<file path="config.mk">
export PLATFORM = asap7
export DESIGN_NAME = sata_rx_aligner_flat
export DESIGN_NICKNAME = d
export VERILOG_FILES = /design/src/rtl/sata_rx_aligner_if.sv /design/src/rtl/sata_rx_aligner.sv /design/src/flat_wrapper.sv
export SDC_FILE = /design/constraint.sdc
export NUM_CORES = 1
export LEC_CHECK = 0
export BUFFER_PORTS_ARGS = -buffer_cell BUFx2_ASAP7_75t_R
export CORE_MARGIN = 2
export CORE_UTILIZATION = 45
export CORNER = TC
export DETAILED_ROUTE_END_ITERATION = 8
export GPL_TIMING_DRIVEN = 0
export PLACE_DENSITY = 0.69
export SLEW_MARGIN = 30
export SYNTH_ARGS = -nofsm -noshare
export SYNTH_HDL_FRONTEND = slang
export SYNTH_SLANG_ARGS = --single-unit
</file>
<file path="constraint.sdc">
# times in ps, capacitances in fF
create_clock -name phyclk -period 560 [get_ports phyclk]
set_input_delay 112 -clock phyclk [delete_from_list [all_inputs] [get_ports phyclk]]
set_output_delay 112 -clock phyclk [all_outputs]
set_load 2 [all_outputs]
</file>
<file path="src/rtl/sata_rx_aligner_if.sv">
// Receive-side bundle between the GTX receiver, the dword aligner and the link layer.
// master = transceiver/link side, slave = aligner.
interface sata_rx_aligner_if;
    logic [31:0] rxdata_fis;
    logic [3:0]  rxcharisk;
    logic        rx_los;
    logic [31:0] phy2cs_data;
    logic        phy2cs_k;
    logic        phy2cs_valid;
    logic        link_up;
    logic [1:0]  byte_offset;
    logic [7:0]  align_err_cnt;

    modport master (
        output rxdata_fis,
        output rxcharisk,
        output rx_los,
        input  phy2cs_data,
        input  phy2cs_k,
        input  phy2cs_valid,
        input  link_up,
        input  byte_offset,
        input  align_err_cnt
    );

    modport slave (
        input  rxdata_fis,
        input  rxcharisk,
        input  rx_los,
        output phy2cs_data,
        output phy2cs_k,
        output phy2cs_valid,
        output link_up,
        output byte_offset,
        output align_err_cnt
    );
endinterface

</file>
<file path="src/rtl/sata_rx_aligner.sv">
// SATA receive dword aligner: finds the K28.5 lane, verifies ALIGN primitives, then
// delivers dword-aligned data until lock is lost.
module sata_rx_aligner #(
    parameter int unsigned C_LOCK_CNT   = 3,
    parameter int unsigned C_UNLOCK_CNT = 2
) (
    input logic              phyclk,
    input logic              phyreset_n,
    sata_rx_aligner_if.slave bus
);

    localparam logic [31:0] AlignPrim = 32'h7B4A4ABC;
    localparam logic [3:0]  LockCnt   = 4'(C_LOCK_CNT);
    localparam logic [3:0]  UnlockCnt = 4'(C_UNLOCK_CNT);

    typedef enum logic [1:0] {StHunt, StVerify, StLocked} state_e;

    state_e      state_q, state_d;
    logic [31:0] r0_q;
    logic [3:0]  r0k_q;
    logic [1:0]  offset_q, offset_d;
    logic [3:0]  lock_cnt_q, lock_cnt_d;
    logic [3:0]  miss_cnt_q, miss_cnt_d;
    logic [7:0]  err_cnt_q, err_cnt_d;
    logic [31:0] data_q;
    logic        k_q;
    logic        valid_q;

    logic [31:0] aligned_data;
    logic [3:0]  aligned_k;
    logic        align_hit;
    logic        det;
    logic [1:0]  det_lane;
    logic        err_inc;

    // Aligned word spans the previous dword (r0) and the current one.
    always_comb begin
        aligned_data = r0_q;
        aligned_k    = r0k_q;
        unique case (offset_q)
            2'd0: begin
                aligned_data = r0_q;
                aligned_k    = r0k_q;
            end
            2'd1: begin
                aligned_data = {bus.rxdata_fis[7:0], r0_q[31:8]};
                aligned_k    = {bus.rxcharisk[0], r0k_q[3:1]};
            end
            2'd2: begin
                aligned_data = {bus.rxdata_fis[15:0], r0_q[31:16]};
                aligned_k    = {bus.rxcharisk[1:0], r0k_q[3:2]};
            end
            2'd3: begin
                aligned_data = {bus.rxdata_fis[23:0], r0_q[31:24]};
                aligned_k    = {bus.rxcharisk[2:0], r0k_q[3]};
            end
        endcase
    end

    assign align_hit = (aligned_data == AlignPrim) && (aligned_k == 4'b0001);

    // K28.5 on the raw dword; only a single K flag qualifies.
    always_comb begin
        det      = 1'b0;
        det_lane = 2'd0;
        case (bus.rxcharisk)
            4'b0001: begin
                det_lane = 2'd0;
                det      = (bus.rxdata_fis[7:0] == 8'hBC);
            end
            4'b0010: begin
                det_lane = 2'd1;
                det      = (bus.rxdata_fis[15:8] == 8'hBC);
            end
            4'b0100: begin
                det_lane = 2'd2;
                det      = (bus.rxdata_fis[23:16] == 8'hBC);
            end
            4'b1000: begin
                det_lane = 2'd3;
                det      = (bus.rxdata_fis[31:24] == 8'hBC);
            end
            default: begin
                det      = 1'b0;
                det_lane = 2'd0;
            end
        endcase
    end

    always_comb begin
        state_d    = state_q;
        offset_d   = offset_q;
        lock_cnt_d = lock_cnt_q;
        miss_cnt_d = miss_cnt_q;
        err_inc    = 1'b0;
        if (bus.rx_los) begin
            state_d    = StHunt;
            lock_cnt_d = 4'd0;
            miss_cnt_d = 4'd0;
            err_inc    = (state_q == StLocked);
        end else begin
            case (state_q)
                StHunt: begin
                    if (det) begin
                        offset_d   = det_lane;
                        lock_cnt_d = 4'd0;
                        state_d    = StVerify;
                    end
                end
                StVerify: begin
                    // A K28.5 on another lane retargets even if an ALIGN also completed.
                    if (det && (det_lane != offset_q)) begin
                        offset_d   = det_lane;
                        lock_cnt_d = 4'd0;
                    end else if (align_hit) begin
                        if (lock_cnt_q + 4'd1 == LockCnt) begin
                            state_d    = StLocked;
                            lock_cnt_d = 4'd0;
                            miss_cnt_d = 4'd0;
                        end else begin
                            lock_cnt_d = lock_cnt_q + 4'd1;
                        end
                    end
                end
                StLocked: begin
                    if (det && (det_lane != offset_q)) begin
                        if (miss_cnt_q + 4'd1 == UnlockCnt) begin
                            state_d    = StHunt;
                            miss_cnt_d = 4'd0;
                            err_inc    = 1'b1;
                        end else begin
                            miss_cnt_d = miss_cnt_q + 4'd1;
                        end
                    end else if (align_hit) begin
                        miss_cnt_d = 4'd0;
                    end
                end
                default: state_d = StHunt;
            endcase
        end
        err_cnt_d = (err_inc && (err_cnt_q != 8'hFF)) ? err_cnt_q + 8'd1 : err_cnt_q;
    end

    always_ff @(posedge phyclk or negedge phyreset_n) begin
        if (!phyreset_n) begin
            state_q    <= StHunt;
            r0_q       <= 32'd0;
            r0k_q      <= 4'd0;
            offset_q   <= 2'd0;
            lock_cnt_q <= 4'd0;
            miss_cnt_q <= 4'd0;
            err_cnt_q  <= 8'd0;
            data_q     <= 32'd0;
            k_q        <= 1'b0;
            valid_q    <= 1'b0;
        end else begin
            state_q    <= state_d;
            r0_q       <= bus.rxdata_fis;
            r0k_q      <= bus.rxcharisk;
            offset_q   <= offset_d;
            lock_cnt_q <= lock_cnt_d;
            miss_cnt_q <= miss_cnt_d;
            err_cnt_q  <= err_cnt_d;
            data_q     <= aligned_data;
            k_q        <= aligned_k[0];
            // A dword captured while the link is dropping is not delivered.
            valid_q    <= (state_q == StLocked) && !align_hit && !bus.rx_los;
        end
    end

    assign bus.phy2cs_data   = data_q;
    assign bus.phy2cs_k      = k_q;
    assign bus.phy2cs_valid  = valid_q;
    assign bus.link_up       = (state_q == StLocked);
    assign bus.byte_offset   = offset_q;
    assign bus.align_err_cnt = err_cnt_q;

endmodule
</file>
<file path="src/flat_wrapper.sv">
// flat-port wrapper written by rule: the top's interface ports become plain ports
module sata_rx_aligner_flat 
#(
    parameter int unsigned C_LOCK_CNT   = 3,
    parameter int unsigned C_UNLOCK_CNT = 2
)
  (phyclk, phyreset_n, bus_rxdata_fis, bus_rxcharisk, bus_rx_los, bus_phy2cs_data, bus_phy2cs_k, bus_phy2cs_valid, bus_link_up, bus_byte_offset, bus_align_err_cnt);
  sata_rx_aligner_if bus_i ();
  input logic phyclk;
  input logic phyreset_n;
  input wire logic [$bits(bus_i.rxdata_fis)-1:0] bus_rxdata_fis;
  input wire logic [$bits(bus_i.rxcharisk)-1:0] bus_rxcharisk;
  input wire logic [$bits(bus_i.rx_los)-1:0] bus_rx_los;
  output wire logic [$bits(bus_i.phy2cs_data)-1:0] bus_phy2cs_data;
  output wire logic [$bits(bus_i.phy2cs_k)-1:0] bus_phy2cs_k;
  output wire logic [$bits(bus_i.phy2cs_valid)-1:0] bus_phy2cs_valid;
  output wire logic [$bits(bus_i.link_up)-1:0] bus_link_up;
  output wire logic [$bits(bus_i.byte_offset)-1:0] bus_byte_offset;
  output wire logic [$bits(bus_i.align_err_cnt)-1:0] bus_align_err_cnt;
  assign bus_i.rxdata_fis = bus_rxdata_fis;
  assign bus_i.rxcharisk = bus_rxcharisk;
  assign bus_i.rx_los = bus_rx_los;
  assign bus_phy2cs_data = bus_i.phy2cs_data;
  assign bus_phy2cs_k = bus_i.phy2cs_k;
  assign bus_phy2cs_valid = bus_i.phy2cs_valid;
  assign bus_link_up = bus_i.link_up;
  assign bus_byte_offset = bus_i.byte_offset;
  assign bus_align_err_cnt = bus_i.align_err_cnt;
  sata_rx_aligner #(.C_LOCK_CNT(C_LOCK_CNT), .C_UNLOCK_CNT(C_UNLOCK_CNT)) u_core (.phyclk(phyclk), .phyreset_n(phyreset_n), .bus(bus_i));
endmodule
</file>
# == Word-level counts from Yosys, hierarchy flattened ==
# Index checks and enable logic that the tools add are counted.
# word_totals
reg_bits,90
elab_cells,92
# op_classes
addsub,3
eq_ne,29
n_mux,33
n_bitwise,1
reduce_logical,16
# ops
op,count
$pmux W32 S4,1
$mux W4,12
$eq A32 B31 Y1 const B,1
$eq A8 B8 Y1 const B,4
$mux W2,9
$pmux W4 S2,2
$pmux W4 S4,1
$ne A3 B2 Y1 const B,5
$eq A4 B2 Y1 const B,3
$pmux W2 S3,2
$add A4 B1 Y4 const B,2
$add A8 B1 Y8 const B,1
$eq A4 B1 Y1 const B,2
$ne A4 B2 Y1 const B,2
$ne A8 B8 Y1 const B,1
$eq A2 B2 Y1 const B,3
$reduce_and A6 Y1,1
$reduce_bool A3 Y1,2
$logic_and A1 B1 Y1,5
$reduce_and A5 Y1,1
$eq A2 B1 Y1 const B,2
$eq A4 B3 Y1 const B,1
$eq A4 B4 Y1 const B,1
$logic_not A2 Y1,2
other kinds (11),16

# == Logic depth before layout (Yosys ltp) ==
# Gate-level depths: netlist of the first run.
# logic_depth
ltp_word,8
mapped_depth,12
depth_no_buf,9

# == Least setup slack after synthesis of the first run ==
# No wires, ideal clock.
# synth_timing
path_kind,in2reg
from,input port bus_rxcharisk[3]
to,register u_core.err_cnt_q[2] (netlist: u_core.bus.align_err_cnt[2])
setup_ps,8.6
arrival_time_ps,450.3
required_time_ps,551.4
slack_ps,101.1
cell_stages,11
path_cell_list,BUFx2 > INVx1 > AND4x1 > AO222x2 > AOI21x1 > AND3x1 > AND4x1 > OA211x2 > BUFx2 > AND3x1 > XNOR2x2
# synth_between
elab_chain_len,8
elab_cells_between_ends,12
# synth_lines
item,line_no,source
"start, declared",flat_wrapper.sv:12,input wire logic [$bits(bus_i.rxcharisk)-1:0] bus_rxcharisk;
$eq A4 B4 Y1 (tied with other cells),sata_rx_aligner.sv:66,case (bus.rxcharisk)
$pmux W2 S3,sata_rx_aligner.sv:66,
$ne A2 B2 Y1,sata_rx_aligner.sv:126,if (det && (det_lane != offset_q)) begin
$logic_and A1 B1 Y1 (*),sata_rx_aligner.sv:126,
$mux W1 (*),sata_rx_aligner.sv:126,
$mux W1 (*),sata_rx_aligner.sv:102,case (state_q)
$mux W1 (*),sata_rx_aligner.sv:96,if (bus.rx_los) begin
$logic_and A1 B1 Y1 (*),sata_rx_aligner.sv:141,err_cnt_d = (err_inc && (err_cnt_q != 8'hFF)) ? err_cnt_q + 8'd1 : err_cnt_q;
"end signal, assigned",sata_rx_aligner.sv:163,err_cnt_q <= err_cnt_d;
"end, declared",sata_rx_aligner.sv:24,"logic [7:0] err_cnt_q, err_cnt_d;"
# Every way passes the cells marked *; elsewhere a longest branch is shown, timed or not.
# A chain may end at the register's enable or synchronous reset.

# == Worst setup path in the final report of the first run ==
# layout_timing
from,register u_core.offset_q[1] (netlist: u_core.bus.byte_offset[1])
to,register u_core.lock_cnt_q[3]
# layout_between
elab_chain_len,6
elab_cells_between_ends,16
# layout_lines
item,line_no,source
"start, declared",sata_rx_aligner.sv:21,"logic [1:0] offset_q, offset_d;"
"start signal, assigned",sata_rx_aligner.sv:160,offset_q <= offset_d;
$eq A2 B2 Y1 (tied with other cells),sata_rx_aligner.sv:40,unique case (offset_q)
$pmux W32 S4 or $pmux W4 S4 (tied branches),sata_rx_aligner.sv:40,
$eq A32 B31 Y1 or $eq A4 B1 Y1 (tied branches),sata_rx_aligner.sv:60,assign align_hit = (aligned_data == AlignPrim) && (aligned_k == 4'b0001);
$logic_and A1 B1 Y1,sata_rx_aligner.sv:60,
$ne A4 B2 Y1 (no line),-,
$reduce_and A3 Y1 (no line),-,
"end signal, assigned",sata_rx_aligner.sv:161,lock_cnt_q <= lock_cnt_d;
"end, declared",sata_rx_aligner.sv:22,"logic [3:0] lock_cnt_q, lock_cnt_d;"
# Several ways; a longest one is shown, not always the timed one.

==> flow_summary_export.csv, run 1 <==
group,metric,value,unit
outcome,status,"finished, final reports clean",
setup_path,r2r_setup_slack,76,ps
global_routing,first_global_vias,4813,
setup_path,r2r-end,"u_core.lock_cnt_q[3]",
sta,drv_slew,0,
layout,nNetsFinal,736,
place,hpwl,1360,um
flow_run,maxCapViolCount,0,
yosys,synthTopCellsByArea,"DFFASRHQNx1 (47%), AND2x2 (5.8%), AO21x1 (5.5%)",
floorplanning,dieArea,279,sq um
sta,tightest_slew,98.4,ps
floorplanning,initial_core_util,46.2,%
sta,fin_setup_tns,0,ps
sta,period_needed,484,ps
floorplanning,ios,84,
setup_path,crit_family,"simple AND/OR/NAND/NOR gates",
setup_path,worstRegToRegCells,10,
hold_path,min_path_cells,1,
sta,finalSetupViolations,0,
yosys,yosys.cell_types.count,38,
global_routing,grt_overflow,0,
cts,cts_tree,"done",
routing,ant_nets,0,
yosys,synth_cells,513,
yosys,syn_area,72.5,sq um
setup_path,arrival,531,ps
routing,dr_total_vias,5252,
layout,num_antenna_cells,0,
layout,final_common_cell,"BUFx2",
sta,fin_crit_sh,86.4,%
sta,relSlewSlack,69.2,%
cts,postCtsHoldBufs,0,
setup_path,cpMaxStageDelayCell,"DFFASRHQNx1",
yosys,synth-seq-cells,90,
setup_path,r2r-start,"u_core.bus.byte_offset[1]",
floorplanning,coreArea,157,sq um
layout,layout_common_cells,"BUFx2 (96), INVx1 (91), DFFASRHQNx1 (90), TIEHIx1 (90), AND2x2 (48)",
global_routing,grt_pass1_wl,2570,um
setup_path,required,607,ps
hold_path,hold_class,"in -> reg",
cts,clkSlewWorstSetupHoldPaths,27,ps
cts,ctsResizeCount,0,
power,leakage,60.2,nW
routing,routedWlPerCell,2.12,um
yosys,ys_seq_area_share,47.0,%
global_routing,grt_max_degree,38,
setup_path,cp_slowest_stage_delay,74,ps
power,p_total,0.000561,W
cts,cts_buffers,9,
routing,viasPerCell,6.61,
layout,drive_gt1_share,34.8,%
sta,hold_violations,0,
sta,fin_skew,5.07,ps
yosys,yosysTopAreaCellShare,47.0,%
hold_path,min_from,"bus_rxdata_fis[17]",
cts,insertion_delay,66,ps
hold_path,min_to,"u_core.r0_q[17]",
yosys,synth_top_area_cell,"DFFASRHQNx1",
routing,routed_wl,1680,um
power,powerDensity,6430,nW/um^2
routing,drc,0,
routing,first_pass_iters,3,
cts,ctsRootBufferMaster,"BUFx4",
setup_path,start_kind,"flop",
yosys,synth.avg_cell_area,0.141,sq um
place,routabilityCongestion,0.586,
sta,rsz0062_at_grt,"false",
setup_path,worstPathCellList,"INVx1, BUFx3, BUFx3, OAI21x1, AND5x1, AND5x1, AND4x2, AOI211x1, OR5x1, NAND2x1",
routing,drtIter0Drc,148,
setup_path,critPathKind,"reg -> reg",
cts,clkSinkCount,90,
cts,htreeDepth,3,
global_routing,gr-usage-all-layers,7.21,%
cts,clock_path_buffers,2,
place,portBuffers,82,
cts,post-cts-setup-buffers,0,
sta,max_freq,2.07,GHz
floorplanning,die_height,16.7,um
floorplanning,rows,46,
power,ir_worst_vdd,1.67,mV
setup_path,crit_path_end_kind,"flop",
setup_path,path_max_fanout,10,
floorplanning,die_x,16.7,um
layout,syn_to_final_growth,20.1,%
setup_path,path_buf_inv,3,
yosys,ys.warnings.count,1,
## routing by layer
layer	global-route usage, %	part of all wire, %	up-vias	wire length (um)
M5	2.86	4.6	0	78
M1	-	-	1980	-
M3	14.4	49	352	817
M4	2.73	12	61	202
M2	15.2	35	2859	582
M6	0	0	0	0
M7	0	0	-	0
## metrics by stage
stage | cells | area [sq um] | util (%) | setup WS, ps | hold slack [ps]
2_1_floorplan | 602 | 76.4 | - | 101 | 59.0
3_5_place_dp | 778 | 85.7 | 54.6 | 50.5 | 63.0
6_report | 794 | 87.1 | 55.5 | 76.4 | 45.7
5_1_grt | 794 | 87.1 | 55.5 | 69.1 | 41.2
4_1_cts | 794 | 87.1 | 55.5 | 81.0 | 44.3
3_3_place_gp | 776 | 85.1 | 54.2 | 54.0 | 60.9
## cell type report
cell class,instances,area [sq um]
tie,90,3.94
tap,92,2.68
fill,843,69.8
timing repair buffer,84,6.59
inverter,92,4.05
buffer,23,2.77
multi-input combinational,307,31.5
sequential,90,34.1
clock buffer,14,1.28
clock inverter,2,0.160
## worst register-to-register path, stage delays in order, from the launching register on
cell and delay [ps]:
DFFASRHQNx1 74, INVx1 38, BUFx3 41, BUFx3 36, OAI21x1 16, AND5x1 41, AND5x1 43, AND4x2 44
AOI211x1 56, OR5x1 62, NAND2x1 16
## Yosys cell counts
library cell,number
AND2x2,48
AND3x1,23
AND4x1,14
AND4x2,1
AND5x1,4
AO211x2,6
AO21x1,46
AO21x2,1
AO221x1,2
AO222x2,1
AO22x1,2
AO32x1,2
AOI211x1,3
AOI21x1,11
AOI221x1,1
AOI22x1,1
BUFx12f,4
BUFx2,10
BUFx3,5
BUFx4f,1
BUFx6f,3
DFFASRHQNx1,90
INVx1,91
INVx3,1
NAND2x1,30
NAND3x1,1
NOR2x1,20
OA211x2,27
OA21x2,16
OA31x2,1
OA33x2,1
OAI21x1,13
OR2x2,10
OR3x1,11
OR5x1,3
TIEHIx1,1
XNOR2x2,6
XOR2x2,2
## where the power goes
group	total, W	switching, W	internal, W
sequential	0.000214	0.0000128	0.000201
combinational	0.000247	0.000135	0.000112
clock	0.0000997	0.0000604	0.0000392
total	0.000561	0.000208	0.000353
## cell families (layout without fill, tap and decap cells)
logic type	after synthesis	count (layout)	synth area share (%)
AOI/OAI and AO/OA	134	134	21.1
xor gates and xnor gates	8	8	1.77
buffers and inverters	115	215	9.41
DFF	90	90	47.0
other	1	90	0.0603
and+or+nand+nor	165	165	20.6
## sequential cells by signal, summed over array words and instances, names as in the netlist
signal                    cells
u_core.bus.phy2cs_valid       1
u_core.bus.phy2cs_k           1
u_core.lock_cnt_q             4
u_core.bus.byte_offset        2
u_core.r0_q                  32
u_core.miss_cnt_q             4
u_core.state_q                2
u_core.bus.phy2cs_data       32
u_core.bus.align_err_cnt      8
u_core.r0k_q                  4
## worst max-delay path by stage
stage,slack (ps),endpoint,start,cells past startpoint
after global routing,69,u_core.lock_cnt_q[3],u_core.bus.byte_offset[1],10
final,76,u_core.lock_cnt_q[3],u_core.bus.byte_offset[1],10
after detailed placement,50,u_core.bus.align_err_cnt[2],bus_rxcharisk[3],12
after global placement,54,u_core.bus.align_err_cnt[2],bus_rxcharisk[3],12
after floorplan,101,u_core.bus.align_err_cnt[2],bus_rxcharisk[3],11
after CTS,81,u_core.lock_cnt_q[3],u_core.bus.byte_offset[1],10
(Power assumes the default switching activity.)
==> run 2: changes to the inputs <==
--- a/config.mk
+++ b/config.mk
@@ -5,13 +5,13 @@
 export SDC_FILE = /design/constraint.sdc
 export NUM_CORES = 1
 export LEC_CHECK = 0
-export BUFFER_PORTS_ARGS = -buffer_cell BUFx2_ASAP7_75t_R
 export CORE_MARGIN = 2
 export CORE_UTILIZATION = 45
 export CORNER = TC
 export DETAILED_ROUTE_END_ITERATION = 8
+export DONT_BUFFER_PORTS = 1
 export GPL_TIMING_DRIVEN = 0
-export PLACE_DENSITY = 0.69
+export PLACE_DENSITY = 0.64
 export SLEW_MARGIN = 30
 export SYNTH_ARGS = -nofsm -noshare
 export SYNTH_HDL_FRONTEND = slang
==> flow_summary_export.csv, run 2 (synthesis gave the netlist of run 1 again) <==
group,metric,value,unit
floorplanning,rows,46,
sta,period_needed,486,ps
sta,rsz0062_at_grt,"false",
power,p_comb_share,38.4,%
setup_path,arrival,534,ps
routing,viasPerCell,6.94,
cts,clock_path_buffers,2,
hold_path,hold_class,"in -> async",
cts,insertion_delay,67,ps
power,seqPwrFrac,39.8,%
floorplanning,die_height,16.7,um
floorplanning,initial_core_util,46.2,%
setup_path,cp_slowest_stage_delay,75,ps
routing,routed_wl,1710,um
cts,clkSinkCount,90,
routing,routedWlPerCell,2.40,um
sta,fin_crit_sh,86.8,%
setup_path,r2r-end,"u_core.lock_cnt_q[3]",
power,p_sw,0.000197,W
power,p_int,0.000340,W
cts,clkSlewWorstSetupHoldPaths,27,ps
layout,multiInputGateArea,31.5,sq um
routing,ant_nets,0,
power,ir_worst_vdd,1.63,mV
cts,htreeDepth,3,
layout,drive_gt1_share,25.9,%
sta,max_freq,2.06,GHz
cts,post-cts-setup-buffers,0,
setup_path,r2r_setup_slack,74,ps
layout,layout.filler_cells,890,
setup_path,crit_path_end_kind,"flop",
sta,fin_setup_tns,0,ps
layout,num_antenna_cells,0,
setup_path,critPathKind,"reg -> reg",
power,powerDensity,6630,nW/um^2
place,portBuffers,0,
setup_path,required,608,ps
floorplanning,coreArea,157,sq um
place,placed_cells,694,
setup_path,worstPathCellList,"INVx1, BUFx3, BUFx3, OAI21x1, AND5x1, AND5x1, AND4x2, AOI211x1, OR5x1, NAND2x1",
cts,ctsRootBufferMaster,"BUFx4",
flow_run,maxCapViolCount,0,
routing,dr_total_vias,4929,
setup_path,start_kind,"flop",
global_routing,grt_overflow,0,
cts,cts_tree,"done",
layout,seq_area,34.1,sq um
setup_path,path_max_fanout,10,
global_routing,gr-usage-all-layers,7.36,%
layout,final_area,80.9,sq um
layout,fin_cells,710,
global_routing,first_global_vias,4503,
setup_path,r2r-start,"u_core.bus.byte_offset[1]",
place,placed_cell_area,79.1,sq um
global_routing,grt_max_degree,91,
cts,ctsResizeCount,0,
place,hpwl,1340,um
power,switching_share,36.7,%
floorplanning,die_x,16.7,um
power,leakage,53.7,nW
floorplanning,ios,84,
power,pwr-share-clk,21.8,%
routing,first_pass_iters,4,
layout,syn_to_final_growth,11.6,%
layout,final_common_cell,"INVx1",
setup_path,crit_family,"simple AND/OR/NAND/NOR gates",
sta,tightest_slew,207,ps
place,routabilityCongestion,0.572,
sta,hold_violations,0,
place,dpl_worst_slack,68.9,ps
outcome,status,"finished, final reports clean",
setup_path,worstRegToRegCells,10,
routing,drtIter0Drc,115,
floorplanning,dieArea,279,sq um
sta,fin_ws,73.8,ps
cts,cts_buffers,9,
sta,relSlewSlack,35.3,%
routing,drc,0,
global_routing,grt_pass1_wl,2580,um
cts,postCtsHoldBufs,0,
sta,finalSetupViolations,0,
setup_path,path_buf_inv,3,
sta,fin_skew,4.72,ps
layout,layout_common_cells,"INVx1 (91), DFFASRHQNx1 (90), TIEHIx1 (90)",
sta,drv_slew,0,
setup_path,cpMaxStageDelayCell,"DFFASRHQNx1",
layout,nNetsFinal,652,
## run 2: cell types whose count changed in the layout (fill, tap and decap cells not counted), sizes merged
cell	previous run	this run
BUF	121	36
INV	94	95
## run 2: how the worst max path moves through the flow
| stage | depth (start not counted) | to | slack (ps) | startpoint |
|---|---|---|---|---|
| finish | 10 | u_core.lock_cnt_q[3] | 74 | u_core.bus.byte_offset[1] |
| global route | 10 | u_core.lock_cnt_q[1] | 63 | u_core.bus.byte_offset[1] |
| CTS | 10 | u_core.lock_cnt_q[3] | 78 | u_core.bus.byte_offset[1] |
| detailed placement | 11 | u_core.bus.align_err_cnt[2] | 69 | bus_rxcharisk[3] |
| global placement | 11 | u_core.bus.align_err_cnt[2] | 74 | bus_rxcharisk[3] |
| floorplan | 11 | u_core.bus.align_err_cnt[2] | 101 | bus_rxcharisk[3] |
## run 2: cell type report
cell class / count / area share, %
Clock buffer: 13 / 1.95
Multi-Input combinational cell: 307 / 39.0
Tap cell: 92 / 3.32
Tie cell: 90 / 4.87
Sequential cell: 90 / 42.2
Clock inverter: 3 / 0.288
Buffer: 23 / 3.42
Inverter: 92 / 5.01
## run 2: layer usage
metal	wire length, um	GRT usage (%)	part of all wire [%]	vias up
M1	-	-	-	1812
M7	0	0	0	-
M5	87	2.81	5.1	0
M3	803	14.4	47	319
M2	587	14.9	34	2726
M4	228	4.09	13	72
M6	0	0	0	0
## run 2: power groups by stage
stage                     Sequential (W)  Clock, W  Combinational, W
final                           0.000214  0.000117          0.000206
after global routing            0.000215  0.000126          0.000217
after CTS                       0.000214  0.000119          0.000207
after detailed placement        0.000219         0          0.000207
after global placement          0.000218         0          0.000206
after floorplan                 0.000217         0          0.000179
## run 2: through the flow
| stage | hold WS, ps | utilization (%) | power (W) |
|---|---|---|---|
| 2_1_floorplan | 59.0 | - | 0.000396 |
| 3_3_place_gp | 61.0 | 50.4 | 0.000425 |
| 3_5_place_dp | 63.5 | 50.4 | 0.000426 |
| 4_1_cts | 17.8 | 51.6 | 0.000540 |
| 5_1_grt | 12.2 | 51.6 | 0.000558 |
| 6_report | 17.0 | 51.6 | 0.000537 |
## run 2: worst reg2reg max path, delay by kind of cell, from the launching register on
family | cells | stage delay (ps)
DFF | 1 | 75
buffers and inverters | 3 | 120
AOI/OAI and AO/OA | 2 | 70
and+or+nand+nor | 5 | 204
